--- src/rtl/cache_control_l2.sv ---
// Control FSM for the 2-way, 8-set L2 cache: hit handling, LRU, write-back/fill.
// Optional perf counters: define L2_PERF_CNT_EN.
module cache_control_l2 (
    input  logic        clk,
    input  logic        rst_n,
    input  logic        mem_read,
    input  logic        mem_write,
    output logic        mem_resp,
    input  logic [2:0]  set,
    input  logic        hit0,
    input  logic        hit1,
    input  logic        dirty0,
    input  logic        dirty1,
    output logic        load_word0,
    output logic        load_word1,
    output logic        load_line0,
    output logic        load_line1,
    output logic        way_sel,
    output logic        pmem_addr_sel,
    output logic        pmem_read,
    output logic        pmem_write,
    input  logic        pmem_resp,
    output logic [31:0] hit_count,
    output logic [31:0] miss_count,
    output logic [31:0] wb_count
);

    typedef enum logic [1:0] {
        IDLE,
        WRITEBACK,
        ALLOCATE
    } state_t;

    state_t     state;
    state_t     next_state;
    logic [7:0] lru;
    logic       victim;

    logic req;
    logic hit;
    logic hit_way;
    logic victim_dirty;

    assign req          = mem_read | mem_write;
    assign hit          = hit0 | hit1;
    assign hit_way      = ~hit0;
    assign victim_dirty = lru[set] ? dirty1 : dirty0;

    // State register
    always_ff @(posedge clk or negedge rst_n) begin
        if (!rst_n) state <= IDLE;
        else        state <= next_state;
    end

    // Next state and strobes; everything is held low while reset is asserted
    always_comb begin
        next_state    = state;
        mem_resp      = 1'b0;
        load_word0    = 1'b0;
        load_word1    = 1'b0;
        load_line0    = 1'b0;
        load_line1    = 1'b0;
        way_sel       = 1'b0;
        pmem_addr_sel = 1'b0;
        pmem_read     = 1'b0;
        pmem_write    = 1'b0;
        if (rst_n) begin
            unique case (state)
                IDLE: begin
                    if (req && hit) begin
                        mem_resp = 1'b1;
                        way_sel  = hit_way;
                        if (mem_write) begin
                            load_word0 = ~hit_way;
                            load_word1 = hit_way;
                        end
                    end else if (req) begin
                        next_state = victim_dirty ? WRITEBACK : ALLOCATE;
                    end
                end
                WRITEBACK: begin
                    pmem_write    = 1'b1;
                    pmem_addr_sel = 1'b1;
                    way_sel       = victim;
                    if (pmem_resp) next_state = ALLOCATE;
                end
                ALLOCATE: begin
                    pmem_read = 1'b1;
                    way_sel   = victim;
                    if (pmem_resp) begin
                        load_line0 = ~victim;
                        load_line1 = victim;
                        next_state = IDLE;
                    end
                end
                default: next_state = IDLE;
            endcase
        end
    end

    // LRU update on hits; victim capture when a miss is first seen
    always_ff @(posedge clk or negedge rst_n) begin
        if (!rst_n) begin
            lru    <= '0;
            victim <= 1'b0;
        end else if (state == IDLE && req) begin
            if (hit) lru[set] <= ~hit_way;
            else     victim   <= lru[set];
        end
    end

`ifdef L2_PERF_CNT_EN
    logic [31:0] hit_q;
    logic [31:0] miss_q;
    logic [31:0] wb_q;

    // Saturating event counters
    always_ff @(posedge clk or negedge rst_n) begin
        if (!rst_n) begin
            hit_q  <= '0;
            miss_q <= '0;
            wb_q   <= '0;
        end else begin
            if (mem_resp && hit_q != '1)
                hit_q <= hit_q + 32'd1;
            if (state == IDLE && next_state != IDLE && miss_q != '1)
                miss_q <= miss_q + 32'd1;
            if (state == WRITEBACK && pmem_resp && wb_q != '1)
                wb_q <= wb_q + 32'd1;
        end
    end

    assign hit_count  = hit_q;
    assign miss_count = miss_q;
    assign wb_count   = wb_q;
`else
    assign hit_count  = '0;
    assign miss_count = '0;
    assign wb_count   = '0;
`endif

endmodule

--- config.mk ---
export PLATFORM = asap7
export DESIGN_NAME = cache_control_l2
export DESIGN_NICKNAME = d
export VERILOG_FILES = /design/src/rtl/cache_control_l2.sv
export SDC_FILE = /design/constraint.sdc
export NUM_CORES = 1
export LEC_CHECK = 0
export BUFFER_PORTS_ARGS = -buffer_cell BUFx3_ASAP7_75t_R
export CORE_ASPECT_RATIO = 0.5
export CORE_MARGIN = 2.5
export CORE_UTILIZATION = 38
export CORNER = TC
export CTS_CLUSTER_DIAMETER = 5
export CTS_CLUSTER_SIZE = 20
export DETAILED_ROUTE_END_ITERATION = 7
export PLACE_DENSITY = 0.85
export SLEW_MARGIN = 10
export SYNTH_ARGS = -nofsm -noshare
export SYNTH_HDL_FRONTEND = slang
export SYNTH_SLANG_ARGS = --single-unit
--- constraint.sdc ---
# times in ps, capacitances in fF
create_clock -name clk -period 235 [get_ports clk]
set_input_delay 47 -clock clk [delete_from_list [all_inputs] [get_ports clk]]
set_output_delay 47 -clock clk [all_outputs]
set_load 0.5 [all_outputs]
==> results of run 1 <==
==> per-stage QoR <==
step	area (sq um)	instances	worst slack, ps
floorplan	23.9	300	-5.69
global placement	20.1	263	-5.02
detailed placement	20.1	263	-10.1
CTS	21.0	272	-51.8
global route	21.1	273	-61.5
finish	21.1	273	-51.6
==> power by group through the flow <==
stage	Clock, mW	Sequential, mW	Combinational [mW]
floorplan	0	0.109	0.175
global placement	0	0.110	0.188
detailed placement	0	0.111	0.190
CTS	0.0372	0.109	0.209
global route	0.0399	0.110	0.230
finish	0.0361	0.109	0.217
==> sequential cells by signal, indices dropped and copies added, names as in the netlist <==
name	cells
victim	1
lru	8
state	2
==> kinds of logic (layout without fill, tap and decap cells) <==
family / Yosys count / in the layout
buffers and inverters: 110 / 49
AND/OR/NAND/NOR: 43 / 43
AO/OA/AOI/OAI: 27 / 27
flip-flops: 11 / 11
other: 2 / 107
XOR/XNOR: 2 / 2
==> synthesized netlist by cell type, types with 2 or more instances <==
library cell	number	area share
NOR2x1	10	0.045
BUFx2	98	0.37
AND3x1	14	0.063
OA211x2	4	0.024
AO21x1	9	0.041
OAI21x1	3	0.018
NAND2x1	9	0.041
BUFx3	2	0.0091
OA21x2	7	0.037
DFFASRHQNx1	11	0.22
INVx1	9	0.020
AND2x2	4	0.018
==> layer usage <==
| metal | GRT usage | vias to the layer above | routed length (um) |
|---|---|---|---|
| M2 | 0.0656 | 648 | 166 |
| M4 | 0.0434 | 67 | 111 |
| M6 | 0 | 0 | 0 |
| M7 | 0 | - | 0 |
| M5 | 0.0412 | 2 | 91 |
| M1 | - | 508 | - |
| M3 | 0.0761 | 164 | 220 |
==> layout make-up <==
class | count | area [sq um] | share of cell area
multi-input cells | 72 | 7.17 | 0.340
tie cells | 107 | 4.68 | 0.222
flip-flops and latches | 11 | 4.17 | 0.198
repair buffers | 36 | 3.34 | 0.158
well taps | 34 | 0.991 | 0.0471
inverters | 9 | 0.423 | 0.0201
clock buffers | 4 | 0.292 | 0.0138
==> layout by cell type (no fill, tap or decap), drive strengths merged, types with 3 or more instances in the layout <==
| master | n |
|---|---|
| INV | 9 |
| NOR2 | 11 |
| BUF | 40 |
| DFFASRHQN | 11 |
| AND2 | 5 |
| OA211 | 4 |
| TIEHI | 11 |
| TIELO | 96 |
| AND3 | 15 |
| NAND2 | 9 |
| OAI21 | 3 |
| OA21 | 7 |
| AO21 | 10 |
==> worst reg2reg max path: cells and delay by family, from the launching register on <==
| family | cells | stage delay (ps) |
|---|---|---|
| simple gates | 2 | 54 |
| buf+inv | 2 | 48 |
| xor+xnor | 1 | 30 |
| compound gates | 1 | 39 |
| flops | 1 | 63 |
==> repair_timing <==
item                                    in CTS  in global routing
pin swaps                                    2                  1
gates resized for setup                      4                  2
endpoints found under the setup margin      11                 11
hold buffers                                 1                  0
hold endpoints to repair                     5                  0
setup buffers                                4                  2
==> how the worst max path moves through the flow <==
stage | start | end | slack (ps) | depth (start not counted)
floorplan | state[0] | way_sel | -6 | 6
global placement | state[0] | state[1] | -5 | 6
detailed placement | state[0] | state[1] | -10 | 6
CTS | state[0] | way_sel | -52 | 6
global route | state[0] | way_sel | -62 | 6
finish | state[0] | way_sel | -52 | 6
==> out/metrics.csv, run 1 <==
stage;metric;value;unit
clock_tree;CTS Buf Count;3;
clock_tree;Worst-Skew Late Latency;41;ps
setup_path;Crit Reg-Reg Startpoint;state[1];
route;routed vias/inst;5.09;
grt;GRT Overall Usage;0.0448;
sta;final hold violation count;0;
pwr;logic gate share of total power;0.600;
setup_path;critical path buffer and inverter count;1;
grt;number of global-route vias before repair;1409;
logic_synthesis;Yosys cell types;27;
sta;Hold WS;20.8;ps
floorplan;FP Rows;17;
pwr;Final Power;362;uW
setup_path;crit path max fanout;3;
sta;Worst Skew;2.69;ps
grt;gr ovfl total;0;
hold_path;Hold WC Path Type;primary input to async pin;
clock_tree;clock sinks;11;
route;routed len/inst;2.16;um
route;First DRT Iteration DRCs;41;
setup_path;Setup crit end kind;output port;
clock_tree;root buffer cell;BUFx2;
logic_synthesis;Synth Register Bits;11;
placed_design;GPL Wtd Cong;0.542;
layout;Fill cells;241;
sta;setup violators final;11;
sta;setup TNS;-260;ps
grt;pin count of the biggest net entering global routing;13;
setup_path;CP Data Required Time;188;ps
grt;first-pass GRT wire length;811;um
sta;Max Clock Freq;3.49;GHz
setup_path;reg2reg setup slack;-14;ps
sta;RSZ-0062 raised after global routing;yes;
logic_synthesis;Avg Cell Area, Syn;0.0989;sq um
floorplan;Die Span Y;10.0;um
floorplan;Initial Util;0.421;
job;maxcap violations;0;
setup_path;crit path max-delay cell type;DFFASRHQNx1;
layout;antenna cell count;0;
setup_path;reg-to-reg endpoint;state[1];
route;final WL;590;um
placed_design;I/O Buffers;20;
logic_synthesis;Compound-Gate Fraction of Synth Area;0.150;
clock_tree;CTS HTree Levels;1;
layout;Final Util;0.459;
status;failing checks;setup timing;
clock_tree;CTS tree;built;
logic_synthesis;async set-reset flop share out of synthesis;1.00;
setup_path;worst reg-to-reg path cell count;6;
floorplan;io pins;117;
placed_design;detailed placement HPWL;519;um
route;number of routed nets with antenna violations;0;
status;status;finished with violations;
logic_synthesis;adder-cell share of the synthesized area;0;
layout;layout net count;252;
setup_path;Max stage delay on crit path;62;ps
pwr;Reg power frac;0.300;
pwr;sw power;132;uW
layout;share of cells above drive strength 1;0.268;
sta;worst slew pin tran;38.5;ps
sta;fin. max-slew vios;0;
setup_path;CP top delay family;compound AO/OA/AOI/OAI gates;
sta;final worst setup slack;-51.6;ps
sta;min cycle time layout;287;ps
layout;Area Overhead vs Synth;9.22;%
logic_synthesis;Post-Syn Instances;195;
logic_synthesis;synthesized-area fraction occupied by and/or/nand/nor cells;0.205;
logic_synthesis;xor/xnor share of the synthesized area;0.0166;
sta;Rel. slew slack;0.880;
clock_tree;clock slew at reported path FFs;22;ps
setup_path;Critical Setup Path Class;register to output port;
setup_path;Worst EP arrival;240;ps
setup_path;CP startpoint kind;register;
pwr;Sw Ratio;0.364;
route;Residual DRC;0;
setup_path;crit-path cells;OA211x2, OAI21x1, NOR2x1, AO21x1, AND2x2, BUFx3;
logic_synthesis;Primary FF master, synth;DFFASRHQNx1;
pwr;pwr dens;17200;nW/um^2
logic_synthesis;Post-Syn Area;19.3;sq um
logic_synthesis;largest family of logic cells by synthesized area;buffers and inverters;
route;Pre-Repair DR Iteration Count;4;
logic_synthesis;sequential area share after synthesis;0.216;
pwr;Static Leak;13.5;nW
pwr;clock share of power;0.100;
logic_synthesis;synth warn;1;
sta;Tcrit/Tclk final;1.22;
pwr;internal power;231;uW
route;via count;1389;
floorplan;width of the die;15.1;um
clock_tree;Max Buffers Root-to-Sink;2;
floorplan;die area;151;sq um
pwr;Worst IR Drop VDD;0.00427;V
floorplan;core area;45.9;sq um
(Power assumes the default switching activity.)
==> inputs of run 2 (changes only) <==
--- a/config.mk
+++ b/config.mk
@@ -8,12 +8,13 @@
 export BUFFER_PORTS_ARGS = -buffer_cell BUFx3_ASAP7_75t_R
 export CORE_ASPECT_RATIO = 0.5
 export CORE_MARGIN = 2.5
-export CORE_UTILIZATION = 38
+export CORE_UTILIZATION = 39
 export CORNER = TC
+export CTS_BUF_LIST = BUFx8_ASAP7_75t_R
 export CTS_CLUSTER_DIAMETER = 5
 export CTS_CLUSTER_SIZE = 20
 export DETAILED_ROUTE_END_ITERATION = 7
-export PLACE_DENSITY = 0.85
+export PLACE_DENSITY = 0.86
 export SLEW_MARGIN = 10
 export SYNTH_ARGS = -nofsm -noshare
 export SYNTH_HDL_FRONTEND = slang
==> run 2 against run 1 <==
Via count is 2.0% lower. Clock skew is 1.7 ps lower. Setup slack worse by 0.59 ps. Sequential cell count stayed put. The run still ends with setup timing unresolved. Critical path type unchanged. Largest cell class unchanged. First-iteration DRC count is 32% lower. Critical path depth stayed put. Sequential power hardly changed. Cell count is 1.8% lower. Power is 7.0% higher. Register-to-register slack better by 4 ps.
==> out/metrics.csv, run 2 (synthesis gave the netlist of run 1 again) <==
stage;metric;value;unit;change
grt;first-pass GRT wire length;800;um;-1.4%
pwr;Final Power;388;uW;+7.0%
layout;commonest non-fill, non-tap cell in the layout;TIELOx1;;
sta;fin. max-slew vios;0;;unchanged
setup_path;Critical Setup Path Class;register to output port;;
clock_tree;Max Buffers Root-to-Sink;2;;unchanged
floorplan;io pins;117;;unchanged
sta;Worst Skew;1.02;ps;-1.67 ps
pwr;pwr dens;18400;nW/um^2;+7.2%
clock_tree;root buffer cell;BUFx8;;
sta;final hold violation count;0;;unchanged
route;First DRT Iteration DRCs;28;;-32%
setup_path;reg-to-reg endpoint;state[1];;
clock_tree;CTS tree;built;;
sta;setup TNS;-256;ps;+4.27 ps
setup_path;Max stage delay on crit path;61;ps;about the same
route;Pre-Repair DR Iteration Count;4;;unchanged
pwr;Static Leak;13.6;nW;+0.76%
route;via count;1361;;-2.0%
floorplan;Die Span Y;9.97;um;-0.65%
layout;Fill cells;245;;+1.7%
grt;M3 usage;0.0758;;-0.000276
route;Residual DRC;0;;unchanged
job;maxcap violations;0;;unchanged
sta;setup violators final;12;;+1
route;final WL;575;um;-2.5%
sta;Max Clock Freq;3.48;GHz;-0.20%
setup_path;Crit Reg-Reg Startpoint;state[1];;
route;routed vias/inst;5.08;;-0.19%
status;failing checks;setup timing;;
sta;min cycle time layout;287;ps;+0.586 ps
setup_path;crit path max-delay cell type;DFFASRHQNx1;;
setup_path;Worst EP arrival;240;ps;about the same
placed_design;I/O Buffers;20;;unchanged
floorplan;core area;45.4;sq um;-1.1%
status;status;finished with violations;;
clock_tree;clock sinks;11;;unchanged
layout;share of cells above drive strength 1;0.256;;-0.0114
floorplan;width of the die;14.9;um;-0.86%
layout;max reg flops;8;;unchanged
grt;gr ovfl total;0;;unchanged
placed_design;GPL Wtd Cong;0.547;;+0.90%
setup_path;crit path max fanout;2;;-1
route;routed len/inst;2.15;um;-0.72%
layout;Area Overhead vs Synth;9.00;%;
sta;worst slew pin tran;43.2;ps;+4.75 ps
layout;most frequent cells in the layout;96 x TIELOx1, 28 x BUFx3, 12 x AND3x1;;
layout;Largest Register;lru;;
setup_path;reg2reg setup slack;-11;ps;+4 ps
floorplan;Initial Util;0.425;;+0.00460
floorplan;FP Rows;17;;unchanged
placed_design;Post-Place Setup Slack;-2.34;ps;+7.78 ps
clock_tree;Worst-Skew Late Latency;43;ps;+2 ps
grt;GR Util M2;0.0630;;-0.00265
grt;GR peak layer;M3;;
pwr;Worst IR Drop VDD;0.00542;V;+27%
grt;M4 Use GR;0.0395;;-0.00388
setup_path;crit-path cells;OA211x2, OAI21x1, NOR2x1, AO21x1, AND2x2, BUFx3;;
sta;final worst setup slack;-52.2;ps;-0.586 ps
sta;RSZ-0062 raised after global routing;yes;;
sta;Rel. slew slack;0.865;;-0.0149
clock_tree;clock slew at reported path FFs;12;ps;-10 ps
route;number of routed nets with antenna violations;0;;unchanged
setup_path;Setup crit end kind;output port;;
layout;antenna cell count;0;;unchanged
sta;Tcrit/Tclk final;1.22;;+0.00249
hold_path;Hold WC Path Type;primary input to async pin;;
clock_tree;CTS Buf Count;3;;unchanged
clock_tree;CTS HTree Levels;1;;unchanged
layout;biggest regs;lru (8), state (2), victim (1);;
grt;pin count of the biggest net entering global routing;16;;+3
layout;layout net count;247;;-2.0%
setup_path;worst reg-to-reg path cell count;6;;unchanged
setup_path;CP startpoint kind;register;;
grt;GRT Overall Usage;0.0440;;-0.000880
placed_design;detailed placement HPWL;518;um;-0.19%
floorplan;die area;149;sq um;-1.5%
setup_path;CP Data Required Time;188;ps;about the same
grt;number of global-route vias before repair;1338;;-5.0%
## run 2: final cells by class
type	instances	area (sq um)	share of cell area
Clock inverter	1	0.0437	0.00208
Sequential cell	11	4.17	0.198
Multi-Input combinational cell	72	7.30	0.347
Clock buffer	3	0.525	0.0250
Tap cell	34	0.991	0.0472
Tie cell	107	4.68	0.223
Timing Repair Buffer	31	2.89	0.137
Inverter	9	0.423	0.0201
## run 2: worst max path at each step
| stage | endpoint | slack [ps] | startpoint |
|---|---|---|---|
| after floorplan | way_sel | -6 | state[0] |
| after global placement | way_sel | -2 | state[1] |
| after detailed placement | way_sel | -2 | state[1] |
| after CTS | way_sel | -49 | state[1] |
| after global routing | way_sel | -58 | state[1] |
| final | way_sel | -52 | state[1] |
## run 2: routing by layer
layer | wire length, um | up-vias | share of wire
M6 | 0 | 0 | 0
M2 | 156 | 634 | 0.27
M5 | 102 | 2 | 0.18
M4 | 95 | 73 | 0.17
M3 | 221 | 154 | 0.38
M1 | - | 498 | -
M7 | 0 | - | 0
## run 2: worst max-delay path: cells and delay by family (launching register included)
family / cells / cell delay [ps]
AO/OA/AOI/OAI: 3 / 82
flip-flops: 1 / 61
AND/OR/NAND/NOR: 2 / 36
buffers and inverters: 1 / 17
## run 2: what timing repair did
| action | in CTS | in global routing |
|---|---|---|
| pin swaps | 2 | 4 |
| setup endpoints to repair | 9 | 19 |
| gates resized for setup | 3 | 4 |
| setup buffers | 4 | 1 |
| cloned | 0 | 0 |
| hold buffers | 0 | 0 |
## run 2: per-stage QoR
stage	utilization	area, sq um	hold WS (ps)	std cells
5_1_grt	0.464	21.0	1.39	268
6_report	0.464	21.0	2.18	268
3_3_place_gp	0.439	19.9	46.8	261
3_5_place_dp	0.439	19.9	47.6	261
2_1_floorplan	-	23.9	25.8	300
4_1_cts	0.461	20.9	2.08	269
## run 2: power breakdown
part	total (mW)	switching [mW]	leakage [nW]	internal, mW
clock	0.0647	0.0207	0.742	0.0439
combinational	0.213	0.0966	11.0	0.116
sequential	0.110	0.0155	1.90	0.0946
==> inputs of run 3 (changes only) <==
==> constraint.sdc (replaced) <==
# times in ps, capacitances in fF
create_clock -name clk -period 235 [get_ports clk]
set_input_delay 23.5 -clock clk [delete_from_list [all_inputs] [get_ports clk]]
set_output_delay 23.5 -clock clk [all_outputs]
set_load 0.5 [all_outputs]
==> run 3 against run 2 <==
The run still ends with setup timing unresolved. Final area grew 3.9%. Maximum frequency grew 9.1%. Via count grew 2.4%. Utilization grew 1.8 points. Non-clock buffer count grew 7. Critical endpoint unchanged. Largest power group unchanged. Critical path depth is the same. First-iteration DRC count grew 18%. Register-to-register slack lost 16 ps. Sequential share of layout area shrank 0.74 points. Clock-buffer cell count is the same. Combinational power grew 9.9%.
==> out/metrics.csv, run 3 (synthesis gave the netlist of run 1 again) <==
stage;metric;value;unit;change
status;status;finished with violations;;
status;failing checks;setup timing;;
layout;antenna cell count;0;;unchanged
route;WL M3;217;um;-1.8%
grt;number of global-route vias before repair;1432;;+7.0%
sta;Max Clock Freq;3.80;GHz;+9.1%
grt;first-pass GRT wire length;826;um;+3.3%
route;routed vias/inst;5.07;;-0.25%
pwr;logic gate share of total power;0.571;;+0.022
sta;setup violators final;10;;-2
layout;Area Overhead vs Synth;13.2;%;
clock_tree;CTS HTree Levels;1;;unchanged
sta;fin. max-slew vios;0;;unchanged
sta;Tcrit/Tclk final;1.12;;-0.102
floorplan;die area;149;sq um;unchanged
setup_path;CP Data Required Time;212;ps;+23 ps
grt;GR Util M2;0.0680;;+0.00497
clock_tree;CTS Buf Count;3;;unchanged
layout;Final Instance Area;21.8;sq um;+3.9%
grt;GRT Overall Usage;0.0454;;+0.00142
grt;gr ovfl total;0;;unchanged
route;M4 routed WL;90;um;-5.3%
clock_tree;Worst-Skew Late Latency;43;ps;about the same
placed_design;placed instance area;19.9;sq um;-0.29%
grt;M3 usage;0.0744;;-0.00143
clock_tree;clock sinks;11;;unchanged
pwr;pwr dens;18700;nW/um^2;+1.5%
clock_tree;Max Buffers Root-to-Sink;2;;unchanged
route;Residual DRC;0;;unchanged
hold_path;Hold WC Path Type;primary input to async pin;;
floorplan;Die Span Y;9.97;um;unchanged
layout;max reg flops;8;;unchanged
layout;biggest regs;lru (8), state (2), victim (1);;
clock_tree;root buffer cell;BUFx8;;
setup_path;Critical Setup Path Class;register to output port;;
pwr;Worst IR Drop VDD;0.00576;V;+6.3%
clock_tree;clock slew at reported path FFs;12;ps;about the same
placed_design;Post-Place Setup Slack;-8.81;ps;-6.46 ps
placed_design;GPL Wtd Cong;0.551;;+0.80%
setup_path;CP startpoint kind;register;;
layout;layout net count;254;;+2.8%
grt;GR peak layer;M3;;
route;First DRT Iteration DRCs;33;;+18%
layout;share of cells above drive strength 1;0.274;;+0.0174
pwr;internal power;271;uW;+6.3%
grt;pin count of the biggest net entering global routing;14;;-2
route;routed len/inst;2.12;um;-1.4%
floorplan;core area;45.4;sq um;unchanged
sta;Hold WS;12.2;ps;+10.0 ps
floorplan;width of the die;14.9;um;unchanged
pwr;Static Leak;15.0;nW;+10%
grt;M4 Use GR;0.0395;;unchanged
setup_path;critical path buffer and inverter count;1;;unchanged
placed_design;detailed placement HPWL;514;um;-0.68%
setup_path;crit path max-delay cell type;DFFASRHQNx1;;
floorplan;Initial Util;0.425;;unchanged
setup_path;Worst EP arrival;240;ps;about the same
route;M2 WL;170;um;+9.0%
sta;Rel. slew slack;0.866;;+0.00114
route;Pre-Repair DR Iteration Count;4;;unchanged
setup_path;CP top delay family;compound AO/OA/AOI/OAI gates;;
pwr;clock share of power;0.159;;-0.008
route;via count;1393;;+2.4%
floorplan;io pins;117;;unchanged
layout;Largest Register;lru;;
job;maxcap violations;0;;unchanged
pwr;Sw Ratio;0.337;;-0.00544
pwr;sw power;138;uW;+3.8%
sta;final worst setup slack;-28.2;ps;+24.0 ps
layout;commonest non-fill, non-tap cell in the layout;TIELOx1;;
pwr;Final Power;409;uW;+5.4%
setup_path;Setup crit end kind;output port;;
setup_path;crit path max fanout;2;;unchanged
pwr;Reg power frac;0.270;;-0.014
layout;most frequent cells in the layout;96 x TIELOx1, 31 x BUFx3, 12 x AND3x1;;
floorplan;FP Rows;17;;unchanged
layout;Fill cells;227;;-7.3%
setup_path;Max stage delay on crit path;61;ps;about the same
setup_path;crit-path cells;OA211x2, OAI21x1, NOR2x1, AO21x1, AND2x2, BUFx3;;
sta;final hold violation count;0;;unchanged
route;final WL;582;um;+1.2%
sta;RSZ-0062 raised after global routing;yes;;
sta;worst slew pin tran;42.9;ps;-0.366 ps
clock_tree;CTS tree;built;;
sta;min cycle time layout;263;ps;-24.0 ps
route;number of routed nets with antenna violations;0;;unchanged
placed_design;I/O Buffers;20;;unchanged
sta;Worst Skew;1.19;ps;+0.165 ps
[run 3: cell types whose count changed in the layout (fill, tap and decap cells not counted), sizes merged]
cell / change
BUF: +7
[run 3: repair_timing]
| action | CTS | global route |
|---|---|---|
| pin swaps | 3 | 6 |
| hold buffers | 2 | 0 |
| gates resized for setup | 4 | 7 |
| setup buffers | 8 | 2 |
| endpoints found under the hold margin | 2 | 0 |
| setup endpoints to repair | 11 | 18 |
[run 3: per-layer routing]
layer | vias to the layer above | share of wire
M1 | 512 | -
M2 | 661 | 0.29
M3 | 145 | 0.37
M4 | 73 | 0.15
M5 | 2 | 0.18
M6 | 0 | 0
M7 | - | 0
[run 3: layout make-up]
type,count,area (sq um),share of cell area
inverters,9,0.437,0.0200
well taps,34,0.991,0.0454
flip-flops and latches,11,4.17,0.191
tie cells,107,4.68,0.214
multi-input cells,72,7.41,0.339
clock inverters,1,0.0437,0.00200
repair buffers,38,3.59,0.164
clock buffers,3,0.525,0.0240
[run 3: worst register-to-register path: cells and delay by family, from the launching register on]
| family | cells | stage delay (ps) |
|---|---|---|
| AOI/OAI and AO/OA | 1 | 39 |
| xor gates and xnor gates | 1 | 30 |
| buffers and inverters | 3 | 61 |
| DFF | 1 | 61 |
| and+or+nand+nor | 2 | 54 |
[run 3: path summary, 6_finish.rpt]
kind | start | endpoint | slack, ps | depth (start not counted)
worst min register to register | lru[7] | lru[7] | 60 | 1
worst max-delay path | state[1] | way_sel | -28 | 6
worst max register to register | state[1] | state[1] | -26 | 7
min in group clk | dirty0 | state[0] | 22 | 3
worst min-delay path | rst_n | victim | 12 | 3
max in group asynchronous | rst_n | lru[5] | 201 | 3
[run 3: stage by stage]
step,std cells,util,setup TNS (ps)
finish,275,0.482,-152
global route,275,0.482,-221
floorplan,300,-,0
CTS,275,0.473,-166
detailed placement,261,0.438,-53.5
global placement,261,0.438,-8.61
[run 3: power by group through the flow]
| stage | clock, mW | sequential [mW] | combinational, mW |
|---|---|---|---|
| after detailed placement | 0 | 0.114 | 0.188 |
| after global placement | 0 | 0.114 | 0.185 |
| after floorplan | 0 | 0.109 | 0.175 |
| after CTS | 0.0660 | 0.110 | 0.224 |
| after global routing | 0.0680 | 0.112 | 0.247 |
| final | 0.0651 | 0.110 | 0.234 |
